**config.mk**
```make
export PLATFORM = asap7
export DESIGN_NAME = alu_issue_ctrl_flat
export DESIGN_NICKNAME = d
export VERILOG_FILES = /design/src/rtl/alu_pkg.sv /design/src/rtl/alu_issue_ctrl_if.sv /design/src/rtl/alu_timeout_cnt.sv /design/src/rtl/alu_issue_ctrl.sv /design/src/flat_wrapper.sv
export SDC_FILE = /design/constraint.sdc
export NUM_CORES = 1
export LEC_CHECK = 0
export BUFFER_PORTS_ARGS = -buffer_cell BUFx4_ASAP7_75t_R
export CAP_MARGIN = 25
export CELL_PAD_IN_SITES_DETAIL_PLACEMENT = 0
export CELL_PAD_IN_SITES_GLOBAL_PLACEMENT = 1
export CORE_UTILIZATION = 35
export CORNER = WC
export DETAILED_ROUTE_END_ITERATION = 8
export GPL_ROUTABILITY_DRIVEN = 0
export PLACE_DENSITY_LB_ADDON = 0.1
export REMOVE_ABC_BUFFERS = 1
export SLEW_MARGIN = 20
export SYNTH_ARGS = -nofsm -noshare
export SYNTH_HDL_FRONTEND = slang
export SYNTH_SLANG_ARGS = --single-unit
```
**constraint.sdc**
```tcl
# times in ps, capacitances in fF
create_clock -name clk_i -period 375 [get_ports clk_i]
set_input_delay 18.75 -clock clk_i [delete_from_list [all_inputs] [get_ports clk_i]]
set_output_delay 18.75 -clock clk_i [all_outputs]
set_load 2 [all_outputs]
```
**src/rtl/alu_pkg.sv**
```systemverilog
// Shared opcode map, flag bit positions, error codes and FSM encoding for the ALU issue controller.
package alu_pkg;

  typedef enum int unsigned {
    OP_ADD = 0, OP_SUB, OP_MUL, OP_DIV, OP_MOD, OP_AND, OP_OR, OP_XOR, OP_NOT,
    OP_CMP, OP_MOV, OP_RSR, OP_RSL, OP_LSR, OP_LSL, OP_TST, OP_INC, OP_DEC
  } alu_op_e;

  localparam int unsigned OP_COUNT = 18;

  typedef enum int {
    FLAG_V = 0, FLAG_C = 1, FLAG_N = 2, FLAG_Z = 3
  } flag_idx_e;

  typedef enum logic [1:0] {
    ERR_NONE    = 2'b00,
    ERR_ILLEGAL = 2'b01,
    ERR_DIV0    = 2'b10,
    ERR_TIMEOUT = 2'b11
  } err_code_e;

  typedef enum logic [1:0] {
    ST_IDLE  = 2'd0,
    ST_ISSUE = 2'd1,
    ST_WB    = 2'd2,
    ST_ERR   = 2'd3
  } state_e;

  function automatic logic op_legal(input int unsigned opc);
    return opc < OP_COUNT;
  endfunction

  function automatic logic op_divides(input int unsigned opc);
    return (opc == OP_DIV) || (opc == OP_MOD);
  endfunction

  // Compare/test only update the flag register and never write back.
  function automatic logic op_flags_only(input int unsigned opc);
    return (opc == OP_CMP) || (opc == OP_TST);
  endfunction

endpackage

```
**src/rtl/alu_issue_ctrl_if.sv**
```systemverilog
// Decode request, ALU request/response and writeback signals; master is the issue controller.
interface alu_issue_ctrl_if #(
  parameter int WIDTH = 16,
  parameter int OPW   = 6,
  parameter int REGW  = 3
);
  logic             req_valid;
  logic             req_ready;
  logic [OPW-1:0]   req_opcode;
  logic [WIDTH-1:0] req_op1;
  logic [WIDTH-1:0] req_op2;
  logic [REGW-1:0]  req_dst;

  logic             alu_enable;
  logic [OPW-1:0]   alu_opcode;
  logic [WIDTH-1:0] alu_term1;
  logic [WIDTH-1:0] alu_term2;
  logic [WIDTH-1:0] alu_result;
  logic [3:0]       alu_flags;
  logic             alu_done;

  logic             wb_valid;
  logic [REGW-1:0]  wb_dst;
  logic [WIDTH-1:0] wb_data;

  modport master (
    input  req_valid, req_opcode, req_op1, req_op2, req_dst,
    input  alu_result, alu_flags, alu_done,
    output req_ready, alu_enable, alu_opcode, alu_term1, alu_term2,
    output wb_valid, wb_dst, wb_data
  );

  modport slave (
    output req_valid, req_opcode, req_op1, req_op2, req_dst,
    output alu_result, alu_flags, alu_done,
    input  req_ready, alu_enable, alu_opcode, alu_term1, alu_term2,
    input  wb_valid, wb_dst, wb_data
  );
endinterface

```
**src/rtl/alu_timeout_cnt.sv**
```systemverilog
// Counts enabled cycles since the last clear; expire_o flags the TIMEOUT-th enabled cycle.
module alu_timeout_cnt #(
  parameter int TIMEOUT = 64
) (
  input  logic clk_i,
  input  logic rst_i,
  input  logic clr_i,
  input  logic en_i,
  output logic expire_o
);
  localparam int CW = $clog2(TIMEOUT + 1);

  logic [CW-1:0] cnt_q, cnt_d;

  always_comb begin
    cnt_d = cnt_q;
    if (clr_i)
      cnt_d = '0;
    else if (en_i)
      cnt_d = cnt_q + 1'b1;
  end

  always_ff @(posedge clk_i) begin
    if (rst_i)
      cnt_q <= '0;
    else
      cnt_q <= cnt_d;
  end

  assign expire_o = en_i && (cnt_q == CW'(TIMEOUT - 1));

endmodule

```
**src/rtl/alu_issue_ctrl.sv**
```systemverilog
// ALU initiator: accepts one op in IDLE, holds the ALU request until done or timeout,
// then writes back for one cycle (no wb backpressure); illegal/div-by-zero abort before issue.
module alu_issue_ctrl
  import alu_pkg::*;
#(
  parameter int WIDTH   = 16,
  parameter int OPW     = 6,
  parameter int REGW    = 3,
  parameter int TIMEOUT = 64
) (
  input  logic                 clk_i,
  input  logic                 rst_i,
  alu_issue_ctrl_if.master     bus,
  output logic [3:0]           flags_o,
  output logic                 busy_o,
  output logic                 err_o,
  output logic [1:0]           err_code_o
);

  state_e           state_q;
  logic [OPW-1:0]   opc_q;
  logic [WIDTH-1:0] term1_q;
  logic [WIDTH-1:0] term2_q;
  logic [REGW-1:0]  dst_q;
  logic             enable_q;
  logic             wb_valid_q;
  logic [WIDTH-1:0] wb_data_q;
  logic [3:0]       flags_q;
  logic             err_q;
  logic [1:0]       err_code_q;

  logic req_illegal;
  logic req_div0;
  logic expire;

  assign req_illegal = !op_legal(32'(bus.req_opcode));
  assign req_div0    = op_divides(32'(bus.req_opcode)) && (bus.req_op2 == '0);

  // Counter is held clear whenever idle, so every issue starts from zero.
  alu_timeout_cnt #(.TIMEOUT(TIMEOUT)) u_timeout (
    .clk_i    (clk_i),
    .rst_i    (rst_i),
    .clr_i    (state_q == ST_IDLE),
    .en_i     (state_q == ST_ISSUE),
    .expire_o (expire)
  );

  always_ff @(posedge clk_i) begin
    if (rst_i) begin
      state_q    <= ST_IDLE;
      opc_q      <= '0;
      term1_q    <= '0;
      term2_q    <= '0;
      dst_q      <= '0;
      enable_q   <= 1'b0;
      wb_valid_q <= 1'b0;
      wb_data_q  <= '0;
      flags_q    <= '0;
      err_q      <= 1'b0;
      err_code_q <= ERR_NONE;
    end else begin
      wb_valid_q <= 1'b0;
      err_q      <= 1'b0;
      unique case (state_q)
        ST_IDLE: begin
          if (bus.req_valid) begin
            opc_q   <= bus.req_opcode;
            term1_q <= bus.req_op1;
            term2_q <= bus.req_op2;
            dst_q   <= bus.req_dst;
            if (req_illegal) begin
              state_q    <= ST_ERR;
              err_q      <= 1'b1;
              err_code_q <= ERR_ILLEGAL;
            end else if (req_div0) begin
              state_q    <= ST_ERR;
              err_q      <= 1'b1;
              err_code_q <= ERR_DIV0;
            end else begin
              state_q  <= ST_ISSUE;
              enable_q <= 1'b1;
            end
          end
        end
        ST_ISSUE: begin
          // A done on the final allowed cycle still wins over the timeout.
          if (bus.alu_done) begin
            enable_q  <= 1'b0;
            flags_q   <= bus.alu_flags;
            wb_data_q <= bus.alu_result;
            if (op_flags_only(32'(opc_q))) begin
              state_q <= ST_IDLE;
            end else begin
              state_q    <= ST_WB;
              wb_valid_q <= 1'b1;
            end
          end else if (expire) begin
            enable_q   <= 1'b0;
            state_q    <= ST_ERR;
            err_q      <= 1'b1;
            err_code_q <= ERR_TIMEOUT;
          end
        end
        ST_WB:   state_q <= ST_IDLE;
        ST_ERR:  state_q <= ST_IDLE;
        default: state_q <= ST_IDLE;
      endcase
    end
  end

  assign bus.req_ready  = (state_q == ST_IDLE);
  assign bus.alu_enable = enable_q;
  assign bus.alu_opcode = opc_q;
  assign bus.alu_term1  = term1_q;
  assign bus.alu_term2  = term2_q;
  assign bus.wb_valid   = wb_valid_q;
  assign bus.wb_dst     = dst_q;
  assign bus.wb_data    = wb_data_q;
  assign flags_o        = flags_q;
  assign busy_o         = (state_q != ST_IDLE);
  assign err_o          = err_q;
  assign err_code_o     = err_code_q;

endmodule
```
**src/flat_wrapper.sv**
```systemverilog
// flat-port wrapper written by rule: the top's interface ports become plain ports
module alu_issue_ctrl_flat import alu_pkg::*;
#(
  parameter int WIDTH   = 16,
  parameter int OPW     = 6,
  parameter int REGW    = 3,
  parameter int TIMEOUT = 64
)
  (clk_i, rst_i, flags_o, busy_o, err_o, err_code_o, bus_req_valid, bus_req_opcode, bus_req_op1, bus_req_op2, bus_req_dst, bus_alu_result, bus_alu_flags, bus_alu_done, bus_req_ready, bus_alu_enable, bus_alu_opcode, bus_alu_term1, bus_alu_term2, bus_wb_valid, bus_wb_dst, bus_wb_data);
  alu_issue_ctrl_if #(.WIDTH(WIDTH), .OPW(OPW), .REGW(REGW)) bus_i ();
  input  logic clk_i;
  input  logic rst_i;
  output logic [3:0] flags_o;
  output logic busy_o;
  output logic err_o;
  output logic [1:0] err_code_o;
  input wire logic [$bits(bus_i.req_valid)-1:0] bus_req_valid;
  input wire logic [$bits(bus_i.req_opcode)-1:0] bus_req_opcode;
  input wire logic [$bits(bus_i.req_op1)-1:0] bus_req_op1;
  input wire logic [$bits(bus_i.req_op2)-1:0] bus_req_op2;
  input wire logic [$bits(bus_i.req_dst)-1:0] bus_req_dst;
  input wire logic [$bits(bus_i.alu_result)-1:0] bus_alu_result;
  input wire logic [$bits(bus_i.alu_flags)-1:0] bus_alu_flags;
  input wire logic [$bits(bus_i.alu_done)-1:0] bus_alu_done;
  output wire logic [$bits(bus_i.req_ready)-1:0] bus_req_ready;
  output wire logic [$bits(bus_i.alu_enable)-1:0] bus_alu_enable;
  output wire logic [$bits(bus_i.alu_opcode)-1:0] bus_alu_opcode;
  output wire logic [$bits(bus_i.alu_term1)-1:0] bus_alu_term1;
  output wire logic [$bits(bus_i.alu_term2)-1:0] bus_alu_term2;
  output wire logic [$bits(bus_i.wb_valid)-1:0] bus_wb_valid;
  output wire logic [$bits(bus_i.wb_dst)-1:0] bus_wb_dst;
  output wire logic [$bits(bus_i.wb_data)-1:0] bus_wb_data;
  assign bus_i.req_valid = bus_req_valid;
  assign bus_i.req_opcode = bus_req_opcode;
  assign bus_i.req_op1 = bus_req_op1;
  assign bus_i.req_op2 = bus_req_op2;
  assign bus_i.req_dst = bus_req_dst;
  assign bus_i.alu_result = bus_alu_result;
  assign bus_i.alu_flags = bus_alu_flags;
  assign bus_i.alu_done = bus_alu_done;
  assign bus_req_ready = bus_i.req_ready;
  assign bus_alu_enable = bus_i.alu_enable;
  assign bus_alu_opcode = bus_i.alu_opcode;
  assign bus_alu_term1 = bus_i.alu_term1;
  assign bus_alu_term2 = bus_i.alu_term2;
  assign bus_wb_valid = bus_i.wb_valid;
  assign bus_wb_dst = bus_i.wb_dst;
  assign bus_wb_data = bus_i.wb_data;
  alu_issue_ctrl #(.WIDTH(WIDTH), .OPW(OPW), .REGW(REGW), .TIMEOUT(TIMEOUT)) u_core (.clk_i(clk_i), .rst_i(rst_i), .bus(bus_i), .flags_o(flags_o), .busy_o(busy_o), .err_o(err_o), .err_code_o(err_code_o));
endmodule
```
Word level (Yosys, flattened, before mapping). Cells that the tools add are included.

Logic and storage cells: 72. Bits of input ports: 65. Output and inout bits: 68. Register bits after elaboration: 75.

$lt $le $gt $ge: 1. Reduce and logical (&&, ||, !) cells: 16. Bitwise gates (word level): 2. Equality and inequality tests: 15. Mux-type cells: 25. Add/sub/neg operators: 1.

Operators by type and width (number): 2-bit two-way mux (10); 16-bit logical NOT (1); 6-bit by 4-bit equality test with 1-bit output, second input constant (2); 1-bit two-way mux (11); 5-bit AND reduction (2); 7-bit by 1-bit adder with 7-bit output, second input constant (1); 7-bit by 6-bit equality test with 1-bit output, second input constant (1); 6-bit by 2-bit equality test with 1-bit output, second input constant (1); 6-bit by 3-bit equality test with 1-bit output, second input constant (1); 6-bit by 5-bit less-than comparator with 1-bit output, second input constant (1); 2-bit != test, second input constant (3); 3-bit by 2-bit != test with 1-bit output, second input constant (2); 2-bit one-hot mux with 3 select lines (1); 2-bit AND reduction (3); 2-bit equality test, second input constant (2); 2-bit by 1-bit != test with 1-bit output, second input constant (2); 1-bit one-hot mux with 2 select lines (2); 2-bit one-hot mux with 2 select lines (1); 2-bit nonzero test (2); 2-bit OR reduction (2); 3-bit OR reduction (1); 2-bit by 1-bit equality test with 1-bit output, second input constant (1); 1-bit logical AND (2); 2-bit logical NOT (1); 2 further kinds (4).

Depth between registers and ports, before layout. Gate-level depths: netlist of the first run.

Word-level depth: 7. Mapped depth: 7. Gate-level depth less buffers: 5.

Hierarchy. A second synthesis of the first run with hierarchy kept.

Cells, all modules: 423. Area, all modules: 50.666 µm².

Modules (own cells, without submodules): alu_issue_ctrl (area an instance 46.204 µm², times used 1, cells an instance 390); alu_timeout_cnt (area an instance 4.461 µm², times used 1, cells an instance 33).

Worst setup path before layout of the first run. Ideal clock, no wire load.

Path type: register -> register. Start point: register u_core.state_q[1]. End point: register u_core.u_timeout.cnt_q[6]. Data arrival time: 369.0 ps. Clock period less this slack: 397.0 ps. Library setup time: 28.0 ps. Stages on the path, launching flop included: 7. Path buffers: 1. Slack: -22.0 ps. Required time: 347.0 ps. Path through: DFFHQNx1 > BUFx3 > INVx1 > OR5x1 > OR4x1 > XOR2x2 > AND2x2.

Longest elaborated chain between the ends: 2. Elaborated cells between the ends (all ways): 3.

RTL lines: start: declaration (line alu_issue_ctrl.sv:20) `state_e state_q;`; start signal: assignment (line alu_issue_ctrl.sv:50) `state_q <= ST_IDLE;`; start signal: assignment (line alu_issue_ctrl.sv:72) `state_q <= ST_ERR;`; start signal: assignment (line alu_issue_ctrl.sv:76) `state_q <= ST_ERR;`; 2-bit logical NOT (line alu_issue_ctrl.sv:43) `.clr_i (state_q == ST_IDLE),`; 2-bit OR reduction (no line); end signal: assignment (line alu_timeout_cnt.sv:27) `cnt_q <= cnt_d;`; end: declaration (line alu_timeout_cnt.sv:13) `logic [CW-1:0] cnt_q, cnt_d;`.

Parallel ways exist; a longest one is shown, timed or not. A chain may end at the register's enable or synchronous reset.

Worst setup path after layout of the first run.
Start point: register u_core.state_q[1]. End point: register u_core.err_code_q[0] (netlist: u_core.err_code_o[0]).

Longest elaborated chain between the ends: 4. Elaborated cells between the ends (all ways): 10.

RTL lines: 2-bit by 1-bit equality test with 1-bit output (line alu_issue_ctrl.sv:44, alu_issue_ctrl.sv:64); 1-bit logical AND (line alu_timeout_cnt.sv:30) `assign expire_o = en_i && (cnt_q == CW'(TIMEOUT - 1));`; 2-bit by 1-bit != test with 1-bit output (no line); 5-bit AND reduction (no line); end signal: assignment (line alu_issue_ctrl.sv:60) `err_code_q <= ERR_NONE;`; end signal: assignment (line alu_issue_ctrl.sv:74) `err_code_q <= ERR_ILLEGAL;`; end signal: assignment (line alu_issue_ctrl.sv:78) `err_code_q <= ERR_DIV0;`; end: declaration (line alu_issue_ctrl.sv:30) `logic [1:0] err_code_q;`.

Parallel ways exist; a longest one is shown, timed or not.

==> results of run 1 <==
logic make-up after synthesis:
| family | after synthesis |
|---|---|
| DFF | 75 |
| and+or+nand+nor | 100 |
| AOI/OAI and AO/OA | 83 |
| buffers and inverters | 160 |
| xor gates and xnor gates | 3 |
worst max-delay path, delay by kind of cell (launching register included):
kind | cells | cell delay, ps
DFF | 1 | 90
buffers and inverters | 1 | 39
AOI/OAI and AO/OA | 4 | 152
and+or+nand+nor | 1 | 58
cell usage after synthesis (3+ instances only):
cell and n:
OR2x2 42, AND3x1 6, OR5x1 3, NAND2x1 26, AO21x1 3, NOR2x1 4, OR3x1 5, OR4x1 4
INVx1 75, DFFHQNx1 75, OA21x2 5, BUFx2 81, OA211x2 67, AOI21x1 3, AND2x2 6
power breakdown:
| group | leakage [uW] | total, uW | switching (uW) | internal (uW) |
|---|---|---|---|---|
| Combinational | 0.730 | 147 | 57.2 | 89.2 |
| Clock | 0.0358 | 140 | 64.9 | 74.6 |
| Sequential | 0.204 | 219 | 6.87 | 212 |
metrics by stage:
stage               power, uW  area, um^2  utilization (%)  setup slack, ps  hold WS, ps
finish                    505        69.2             48.6             14.2         7.64
global route              522        69.2             48.6             3.58        0.155
CTS                       510        69.1             48.5             16.4        0.551
detailed placement        365        62.4             43.8             14.9         54.1
global placement          365        62.4             43.8             19.0         54.0
floorplan                 307        44.6                -             -142         11.8
area by class of cell:
cell class	instances	area (um^2)	share of cell area, %
flip-flops and latches	75	21.9	31.6
clock buffers	14	1.87	2.70
inverters	76	3.35	4.85
clock inverters	2	0.146	0.211
well taps	88	2.57	3.71
repair buffers	215	20.0	29.0
multi-input cells	186	19.4	28.0
registers in the layout, summed over array words and instances, names as in the netlist:
signal                  cells
u_core.bus.alu_enable       1
u_core.bus.wb_valid         1
u_core.bus.wb_dst           3
u_core.state_q              2
u_core.bus.wb_data         16
u_core.u_timeout.cnt_q      7
u_core.bus.alu_opcode       6
u_core.err_o                1
u_core.flags_o              4
u_core.bus.alu_term1       16
u_core.err_code_o           2
u_core.bus.alu_term2       16
how the worst max path moves through the flow:
stage                                  from                   endpoint  depth (start not counted)
final                     u_core.state_q[1]       u_core.err_code_o[0]                          6
after global routing      u_core.state_q[1]       u_core.err_code_o[0]                          6
after CTS                 u_core.state_q[1]  u_core.u_timeout.cnt_q[6]                          5
after detailed placement     bus_req_op2[7]      u_core.bus.alu_enable                          6
after global placement    u_core.state_q[1]       u_core.err_code_o[0]                          6
after floorplan           u_core.state_q[1]       u_core.err_code_o[0]                          5
layer usage:
| metal | global-route usage (%) | vias to the layer above | share of wire [%] |
|---|---|---|---|
| M7 | 0 | - | 0 |
| M6 | 0 | 0 | 0 |
| M5 | 3.27 | 0 | 5.6 |
| M4 | 4.27 | 69 | 13 |
| M3 | 12.3 | 198 | 42 |
| M2 | 14.8 | 1878 | 39 |
| M1 | - | 1578 | - |
repair_timing:
action | 4_1_cts | 5_1_grt
hold buffers | 64 | 1
gates resized for setup | 0 | 0
hold endpoints to repair | 64 | 1
==> metrics.log, run 1 <==
INFO  metric antenna_cells = 0
INFO  metric synth-seq-cells = 75
INFO  metric max-cap-violations = 0
INFO  metric final_cells = 656
INFO  metric io-pin-count = 133
INFO  metric ant_nets = 0
INFO  metric run_status = completed
INFO  metric post_synth_and_or_nand_nor_area_fraction = about 18%
INFO  metric grt_pass1_vias = roughly 3.8k
INFO  metric clk_pin_slew_worst_paths = between 30 and 40 ps
INFO  metric cell_depth_of_the_worst_flop_to_flop_path = 6
INFO  metric worst_hold_startpoint = bus_req_op1[9]
INFO  metric nFillCells = approximately 750
INFO  metric nNetsFinal = 628
INFO  metric worst-slew-pin-transition = 119 ps
INFO  metric tritoncts.num_buffers = 9
INFO  metric max_freq = about 2.8 GHz
INFO  metric hold_path.class = in -> reg
INFO  metric cts-root-buf = BUFx4
INFO  metric m2_length = around 430 um
INFO  metric r2r-start = u_core.state_q[1]
INFO  metric mostFrequentLayoutCell = BUFx4
INFO  metric most_used_cells_in_the_layout_excluding_fill_and_tap_cells = 141 x BUFx4, 77 x BUFx2, 75 x DFFHQNx1, 74 x INVx1, 67 x OA211x2
INFO  metric routed_wirelength = roughly 1100 um
INFO  metric rows = between 40 and 50
INFO  metric synthTopCellsByArea = DFFHQNx1 43%, OA211x2 15%, BUFx2 12%, OR2x2 7.2%, INVx1 6.5%
INFO  metric initialDrtViolationCount = 57
INFO  metric synth_fa_ha_area_share = 0%
INFO  metric grt_max_degree = 38
INFO  metric setup_viol = 0
INFO  metric dr_wl_m3 = around 460 um
INFO  metric critPathMaxFanout = 8
INFO  metric route.vias.total = between 3k and 4k
INFO  metric final-max-slew-violation-count = 0
INFO  metric synth_comb_area_leader = compound AO/OA/AOI/OAI gates
INFO  metric destination_of_the_worst_register_to_register_timing_path = u_core.err_code_o[0]
INFO  metric worst_skew_pair_later_pin_latency = roughly 91 ps
INFO  metric die_w = ~14 um
INFO  metric synth.cell_area = approximately 50 um^2
INFO  metric synth-seq-area-share = between 40% and 50%
INFO  metric crit_required = 445 ps
INFO  metric tritoncts = built
INFO  metric globalRoute.totalOverflow = 0
INFO  metric worst_case_clock_buffer_depth = 2
INFO  metric yosys_synthesis_warning_count = 1
INFO  metric worst_hold_path.num_cells = 3
INFO  metric share_of_the_cycle_needed_by_the_critical_path_after_routing = 96.2%
INFO  metric dp_cells = 575
INFO  metric synth_compound_area_share = about a fifth
INFO  metric drt_pre_antenna_iters = 4
INFO  metric setup_total_negative_slack = 0 ps
INFO  metric wirelength_per_cell = roughly 1.7 um
INFO  metric track_usage = between 7 and 8%
INFO  metric route.detailed.vias_per_inst = 5.68
INFO  metric floorplan.die_area = 197 um^2
INFO  metric floorplan.initialDensity = between 30 and 40%
INFO  metric critPathSlowestCell = DFFHQNx1
INFO  metric crit_path_start_kind = flop
INFO  metric worst_min_delay_path_endpoint = u_core.bus.alu_term1[9]
INFO  metric number_of_failing_hold_endpoints_at_the_final_stage = 0
INFO  metric vdd.ir_drop.worst = around 1.8 mV
INFO  metric post-synth-top-area-cell = DFFHQNx1
INFO  metric cts_setup_buffers = 0
INFO  metric setup.worst_path.end_class = flop
INFO  metric synth.top_cell.area_share = a little over two fifths
INFO  metric worstPathCellList = BUFx6f > AND3x1 > OA21x2 > AOI21x1 > OA211x2 > AOI211x1
INFO  metric dieHeight = between 10 and 15 um
INFO  metric drt_drc_violations_left = 0
INFO  metric path_class = reg -> reg
INFO  metric power_leakage = about 0.97 uW
INFO  metric yosys.cell_types.count = 27
INFO  metric portBuffers = ~130
INFO  metric power_density = 7300 nW/um^2
INFO  metric rsz0062_at_grt = no
INFO  metric cp.arrival = about 430 ps
INFO  metric core-area = ~140 um^2
INFO  metric clkSinkCount = 75
INFO  metric areaGrowthSynthToFinish = 36.2%
INFO  metric yosys.area_share.xor_xnor = less than 1%
INFO  metric final_layout_size_suffix_gt1_share = between 60 and 70%
INFO  metric grt_pass1_wl = roughly 1700 um
INFO  metric timing.final.crit_period = between 300 and 400 ps
INFO  metric h-tree-depth = 3
INFO  metric critPathMaxStageDelay = roughly 90 ps
INFO  metric reg2reg_setup_slack = 14 ps
INFO  metric final.setup_skew = 5.41 ps
INFO  metric async_set_or_reset_register_ratio_after_synthesis = 0%
INFO  metric sum_of_m4_wire_segment_lengths_after_detailed_routing = 140 um
INFO  metric postSynth.topFlopCell = DFFHQNx1
INFO  metric detailedPlacementHpwl = about 790 um
INFO  metric synth_cells = 421
INFO  metric syn_area_per_cell = between 0.1 and 0.15 um^2
INFO  metric timing.max_slew.rel_slack = between 60% and 70%
(Power assumes the default switching activity.)
==> run 2, diff against run 1 <==
MAX_ROUTING_LAYER = M5   (was default)
==> run 2 against run 1 <==
Net effect:
- non-clock buffer count down 2
- sequential power about the same
- via count up 3.1%
- largest cell class unchanged
==> metrics.log, run 2 (synthesis gave the netlist of run 1 again) <==
INFO  metric critPathMaxFanout = 3
INFO  metric core-area = ~140 um^2
INFO  metric grt_max_degree = 38
INFO  metric register_area = 21.9 um^2
INFO  metric final.setup_skew = between 5 and 6 ps
INFO  metric grt_pass1_wl = between 1500 and 2000 um
INFO  metric nNetsFinal = approximately 630
INFO  metric dr_wl_m3 = approximately 460 um
INFO  metric final-max-slew-violation-count = 0
INFO  metric detailedPlacementHpwl = between 800 and 900 um
INFO  metric final_layout_size_suffix_gt1_share = 63.0%
INFO  metric share_of_the_cycle_needed_by_the_critical_path_after_routing = ~96%
INFO  metric cp.arrival = about 430 ps
INFO  metric route.detailed.vias_per_inst = a little under 6
INFO  metric initialDrtViolationCount = 73
INFO  metric clk_pin_slew_worst_paths = ~34 ps
INFO  metric hold_path.class = in -> reg
INFO  metric m2_length = 469 um
INFO  metric cts-root-buf = BUFx4
INFO  metric cts_setup_buffers = 0
INFO  metric worst_skew_pair_later_pin_latency = between 90 and 100 ps
INFO  metric timing.max_slew.rel_slack = around 58%
INFO  metric worst-slew-pin-transition = around 140 ps
INFO  metric die_w = between 10 and 15 um
INFO  metric drt_pre_antenna_iters = 2
INFO  metric mostFrequentLayoutCell = BUFx4
INFO  metric globalRoute.totalOverflow = 0
INFO  metric crit_required = around 450 ps
INFO  metric max-cap-violations = 0
INFO  metric ant_nets = 0
INFO  metric critPathMaxStageDelay = 89 ps
INFO  metric power_density = between 7000 and 8000 nW/um^2
INFO  metric floorplan.die_area = around 200 um^2
INFO  metric clkSinkCount = 75
INFO  metric vdd.ir_drop.worst = approximately 1.6 mV
INFO  metric dieHeight = approximately 14 um
INFO  metric h-tree-depth = 3
INFO  metric path_class = reg -> reg
INFO  metric multiInputGateArea = ~19 um^2
INFO  metric wirelength_per_cell = 1.70 um
INFO  metric tritoncts.num_buffers = 9
INFO  metric sum_of_m4_wire_segment_lengths_after_detailed_routing = between 100 and 150 um
INFO  metric setup_viol = 0
INFO  metric most_used_cells_in_the_layout_excluding_fill_and_tap_cells = 141 x BUFx4, 77 x BUFx2, 75 x DFFHQNx1, 74 x INVx1, 67 x OA211x2
INFO  metric power_leakage = about 0.96 uW
INFO  metric drt_drc_violations_left = 0
INFO  metric routed_wirelength = about 1100 um
INFO  metric worstPathCellList = INVx1 > OR5x1 > BUFx2 > OR3x1 > NAND2x1 > AND3x1
INFO  metric portBuffers = around 130
INFO  metric areaGrowthSynthToFinish = 34.9%
INFO  metric floorplan.initialDensity = 35.7%
INFO  metric io-pin-count = about 130
INFO  metric hold_slack = around 6.1 ps
INFO  metric track_usage = 9.23%
INFO  metric rsz0062_at_grt = no
INFO  metric antenna_cells = 0
INFO  metric setup.worst_path.end_class = flop
INFO  metric tritoncts = built
INFO  metric grt_pass1_vias = ~3.8k
INFO  metric power = 482 uW
INFO  metric critPathSlowestCell = DFFHQNx1
INFO  metric crit_path_start_kind = flop
INFO  metric number_of_failing_hold_endpoints_at_the_final_stage = 0
INFO  metric max_freq = 2.79 GHz
INFO  metric run_status = completed
INFO  metric worst_case_clock_buffer_depth = 2
INFO  metric route.vias.total = about 3.8k
INFO  metric rows = 44
INFO  metric nFillCells = 734
INFO  metric timing.final.crit_period = approximately 360 ps
-- run 2: worst max-delay path, delay by kind of cell (launching register included) --
kind | cells | cell delay [ps]
buf+inv | 2 | 64
flops | 1 | 89
simple gates | 4 | 185
-- run 2: timing repair --
item	CTS	global route
gates resized for setup	0	0
hold buffers	63	0
endpoints found under the hold margin	64	0
-- run 2: where the power goes --
part / switching, uW / internal (uW)
Combinational: 57.2 / 88.9
Clock: 61.4 / 54.9
Sequential: 6.71 / 212
-- run 2: path summary, 6_finish.rpt --
path                            slack (ps)                         to                  from  depth (start not counted)
worst max-delay path                    17  u_core.u_timeout.cnt_q[5]     u_core.state_q[1]                          6
worst min-delay path                     6       u_core.err_code_o[0]                 rst_i                          4
worst max register to register          17  u_core.u_timeout.cnt_q[5]     u_core.state_q[1]                          6
worst min register to register         103       u_core.err_code_o[1]  u_core.err_code_o[1]                          2
-- run 2: area by class of cell --
cell class                      instances  area share (%)
Sequential cell                        75            31.9
Tap cell                               88            3.74
Inverter                               76            4.89
Multi-Input combinational cell        186            28.2
Clock buffer                           14            2.19
Clock inverter                          1           0.106
Timing Repair Buffer                  213            28.9
-- run 2: through the flow --
step | worst slack, ps | cell area, um^2 | cells | setup TNS [ps] | utilization (%)
2_1_floorplan | -142 | 44.6 | 337 | -6253 | -
3_3_place_gp | 19.3 | 62.4 | 575 | 0 | 43.8
3_5_place_dp | 16.5 | 62.4 | 575 | 0 | 43.8
4_1_cts | 15.3 | 68.5 | 653 | 0 | 48.1
5_1_grt | 3.01 | 68.5 | 653 | 0 | 48.1
6_report | 16.6 | 68.5 | 653 | 0 | 48.1
-- run 2: metal layers --
metal  part of all wire (%)  global-route usage, %
M2                       42                   16.0
M3                       41                   12.2
M4                       11                   3.68
M5                      5.7                   3.19
M6                        0                      -
M7                        0                      -
==> run 3, diff against run 2 <==
==> constraint.sdc (replaced) <==
# times in ps, capacitances in fF
create_clock -name clk_i -period 375 [get_ports clk_i]
set_input_delay 56.25 -clock clk_i [delete_from_list [all_inputs] [get_ports clk_i]]
set_output_delay 56.25 -clock clk_i [all_outputs]
set_load 2 [all_outputs]
==> run 3 against run 2 <==
Net effect:
- clock skew is 0.59 ps lower
- clock-buffer cell count grew 2
- die area stayed put
- combinational power is 3% lower
- register-to-register slack lost 6 ps
- worst setup slack lost 5.6 ps
- routed wire length down 4.4%
- flip-flop and latch count stayed put
==> metrics.log, run 3 (synthesis gave the netlist of run 1 again) <==
INFO  metric clkSinkCount = between 70 and 80
INFO  metric final_layout_size_suffix_gt1_share = 59.4%
INFO  metric h-tree-depth = 3
INFO  metric cp.buffers_inverters = 1
INFO  metric critPathMaxStageDelay = 91 ps
INFO  metric grt_pass1_wl = approximately 1700 um
INFO  metric grt_pass1_vias = ~3.5k
INFO  metric worst-slew-pin-transition = 84.3 ps
INFO  metric rows = 44
INFO  metric max_freq = approximately 2.7 GHz
INFO  metric share_of_the_cycle_needed_by_the_critical_path_after_routing = a little over nine tenths
INFO  metric most_used_cells_in_the_layout_excluding_fill_and_tap_cells = 140 x BUFx4, 75 x DFFHQNx1, 74 x INVx1, 67 x OA211x2, 42 x OR2x2
INFO  metric power_leakage = between 0.9 and 1 uW
INFO  metric io-pin-count = 133
INFO  metric cell_depth_of_the_worst_flop_to_flop_path = 5
INFO  metric floorplan.initialDensity = a little over a third
INFO  metric worst_case_clock_buffer_depth = 2
INFO  metric number_of_failing_hold_endpoints_at_the_final_stage = 0
INFO  metric areaGrowthSynthToFinish = 28.3%
INFO  metric setup_total_negative_slack = 0 ps
INFO  metric reg2reg_setup_slack = roughly 11 ps
INFO  metric grt_max_degree = 37
INFO  metric dp_cells = around 580
INFO  metric postLayoutSetupSlackWorst = around 11 ps
INFO  metric drt_pre_antenna_iters = 4
INFO  metric path_class = reg -> reg
INFO  metric net_switching_fraction_of_the_power = ~26%
INFO  metric tritoncts.num_buffers = 9
INFO  metric timing.max_slew.rel_slack = between 70% and 80%
INFO  metric core-area = between 100 and 150 um^2
INFO  metric tritoncts = built
INFO  metric detailedPlacementHpwl = 806 um
INFO  metric cp_top_delay_family = simple AND/OR/NAND/NOR gates
INFO  metric clk_pin_slew_worst_paths = 34 ps
INFO  metric antenna_cells = 0
INFO  metric routed_wirelength = roughly 1100 um
INFO  metric combPwrFrac = roughly 29%
INFO  metric nFillCells = 750
INFO  metric nNetsFinal = around 570
INFO  metric die_w = around 14 um
INFO  metric share_of_power_burned_in_the_clock_network = 25.3%
INFO  metric ant_nets = 0
INFO  metric final-max-slew-violation-count = 0
INFO  metric cp.arrival = between 400 and 500 ps
INFO  metric rsz0062_at_grt = no
INFO  metric crit_required = 452 ps
INFO  metric route.vias.total = 3493
INFO  metric cell_internal_pwr = 359 uW
INFO  metric power_density = approximately 7400 nW/um^2
INFO  metric mostFrequentLayoutCell = BUFx4
INFO  metric worst_hold_startpoint = rst_i
INFO  metric final.setup_skew = about 5.2 ps
INFO  metric setup.worst_path.end_class = flop
INFO  metric route.detailed.vias_per_inst = between 5 and 6
INFO  metric portBuffers = ~130
INFO  metric hold_path.class = in -> reg
INFO  metric r2r-start = u_core.state_q[1]
INFO  metric drt_drc_violations_left = 0
INFO  metric wirelength_per_cell = between 1.5 and 2 um
INFO  metric max-cap-violations = 0
INFO  metric final_cells = 600
INFO  metric worstPathCellList = INVx1 > OR5x1 > OR4x1 > XOR2x2 > AND2x2
INFO  metric floorplan.die_area = ~200 um^2
INFO  metric globalRoute.totalOverflow = 0
INFO  metric track_usage = 8.73%
INFO  metric vdd.ir_drop.worst = between 1.5 and 2 mV
INFO  metric destination_of_the_worst_register_to_register_timing_path = u_core.u_timeout.cnt_q[6]
INFO  metric preCtsSetupSlack = -20.6 ps
INFO  metric critPathSlowestCell = OR5x1
INFO  metric crit_path_start_kind = flop
INFO  metric worst_hold_path.num_cells = 3
INFO  metric power = ~480 uW
INFO  metric p_sw = between 100 and 150 uW
INFO  metric timing.final.crit_period = about 360 ps
INFO  metric run_status = completed
INFO  metric setup_viol = 0
INFO  metric critPathMaxFanout = 4
INFO  metric worst_min_delay_path_endpoint = u_core.err_code_o[0]
INFO  metric share_seq_of_total_power = 45.3%
INFO  metric dieHeight = ~14 um
INFO  metric cts-root-buf = BUFx4
INFO  metric initialDrtViolationCount = a little under 80
INFO  metric worst_skew_pair_later_pin_latency = ~91 ps
[run 3: how the worst max path moves through the flow]
stage | cells after the start | to | start
finish | 5 | u_core.u_timeout.cnt_q[6] | u_core.state_q[1]
global route | 5 | u_core.u_timeout.cnt_q[6] | u_core.state_q[1]
CTS | 5 | u_core.u_timeout.cnt_q[6] | u_core.state_q[0]
detailed placement | 6 | u_core.bus.alu_enable | bus_req_op2[7]
global placement | 6 | u_core.bus.alu_enable | bus_req_op2[7]
floorplan | 5 | u_core.err_code_o[0] | u_core.state_q[1]
[run 3: layout make-up]
cell class / count / area [um^2] / share of cell area (%)
Sequential cell: 75 / 21.9 / 33.6
Multi-Input combinational cell: 186 / 19.5 / 29.9
Timing Repair Buffer: 159 / 16.2 / 24.8
Inverter: 76 / 3.35 / 5.15
Tap cell: 88 / 2.57 / 3.94
Clock buffer: 16 / 1.74 / 2.66
[run 3: repair_timing]
item / 4_1_cts / 5_1_grt
endpoints found under the setup margin: 1 / 41
gates resized for setup: 3 / 7
gates cloned: 0 / 0
hold endpoints to repair: 1 / 0
pin swaps: 1 / 2
setup buffers: 3 / 3
hold buffers: 1 / 0
[run 3: routing by layer]
layer / vias up / GRT usage (%) / routed length, um
M2: 1754 / 15.1 / 448
M6: 0 / - / 0
M1: 1466 / - / -
M5: 0 / 3.53 / 65
M7: - / - / 0
M4: 72 / 3.78 / 118
M3: 201 / 11.0 / 428
[run 3: power groups by stage]
stage	logic, uW	clock network (uW)	registers [uW]
after floorplan	81.0	0	226
after global placement	139	0	226
after detailed placement	139	0	226
after CTS	141	126	219
after global routing	149	132	219
final	142	122	219
[run 3: worst reg2reg max path: stages, from the launching register on]
cell	delay, ps
DFFHQNx1	90
INVx1	22
OR5x1	91
OR4x1	67
XOR2x2	54
AND2x2	28
[run 3: per-stage QoR]
step | hold WS, ps | area (um^2) | util [%]
2_1_floorplan | 49.3 | 44.6 | -
5_1_grt | 5.20 | 65.2 | 45.8
3_5_place_dp | 92.2 | 62.5 | 43.9
3_3_place_gp | 90.4 | 62.5 | 43.9
6_report | 13.6 | 65.2 | 45.8
4_1_cts | 9.00 | 64.7 | 45.4
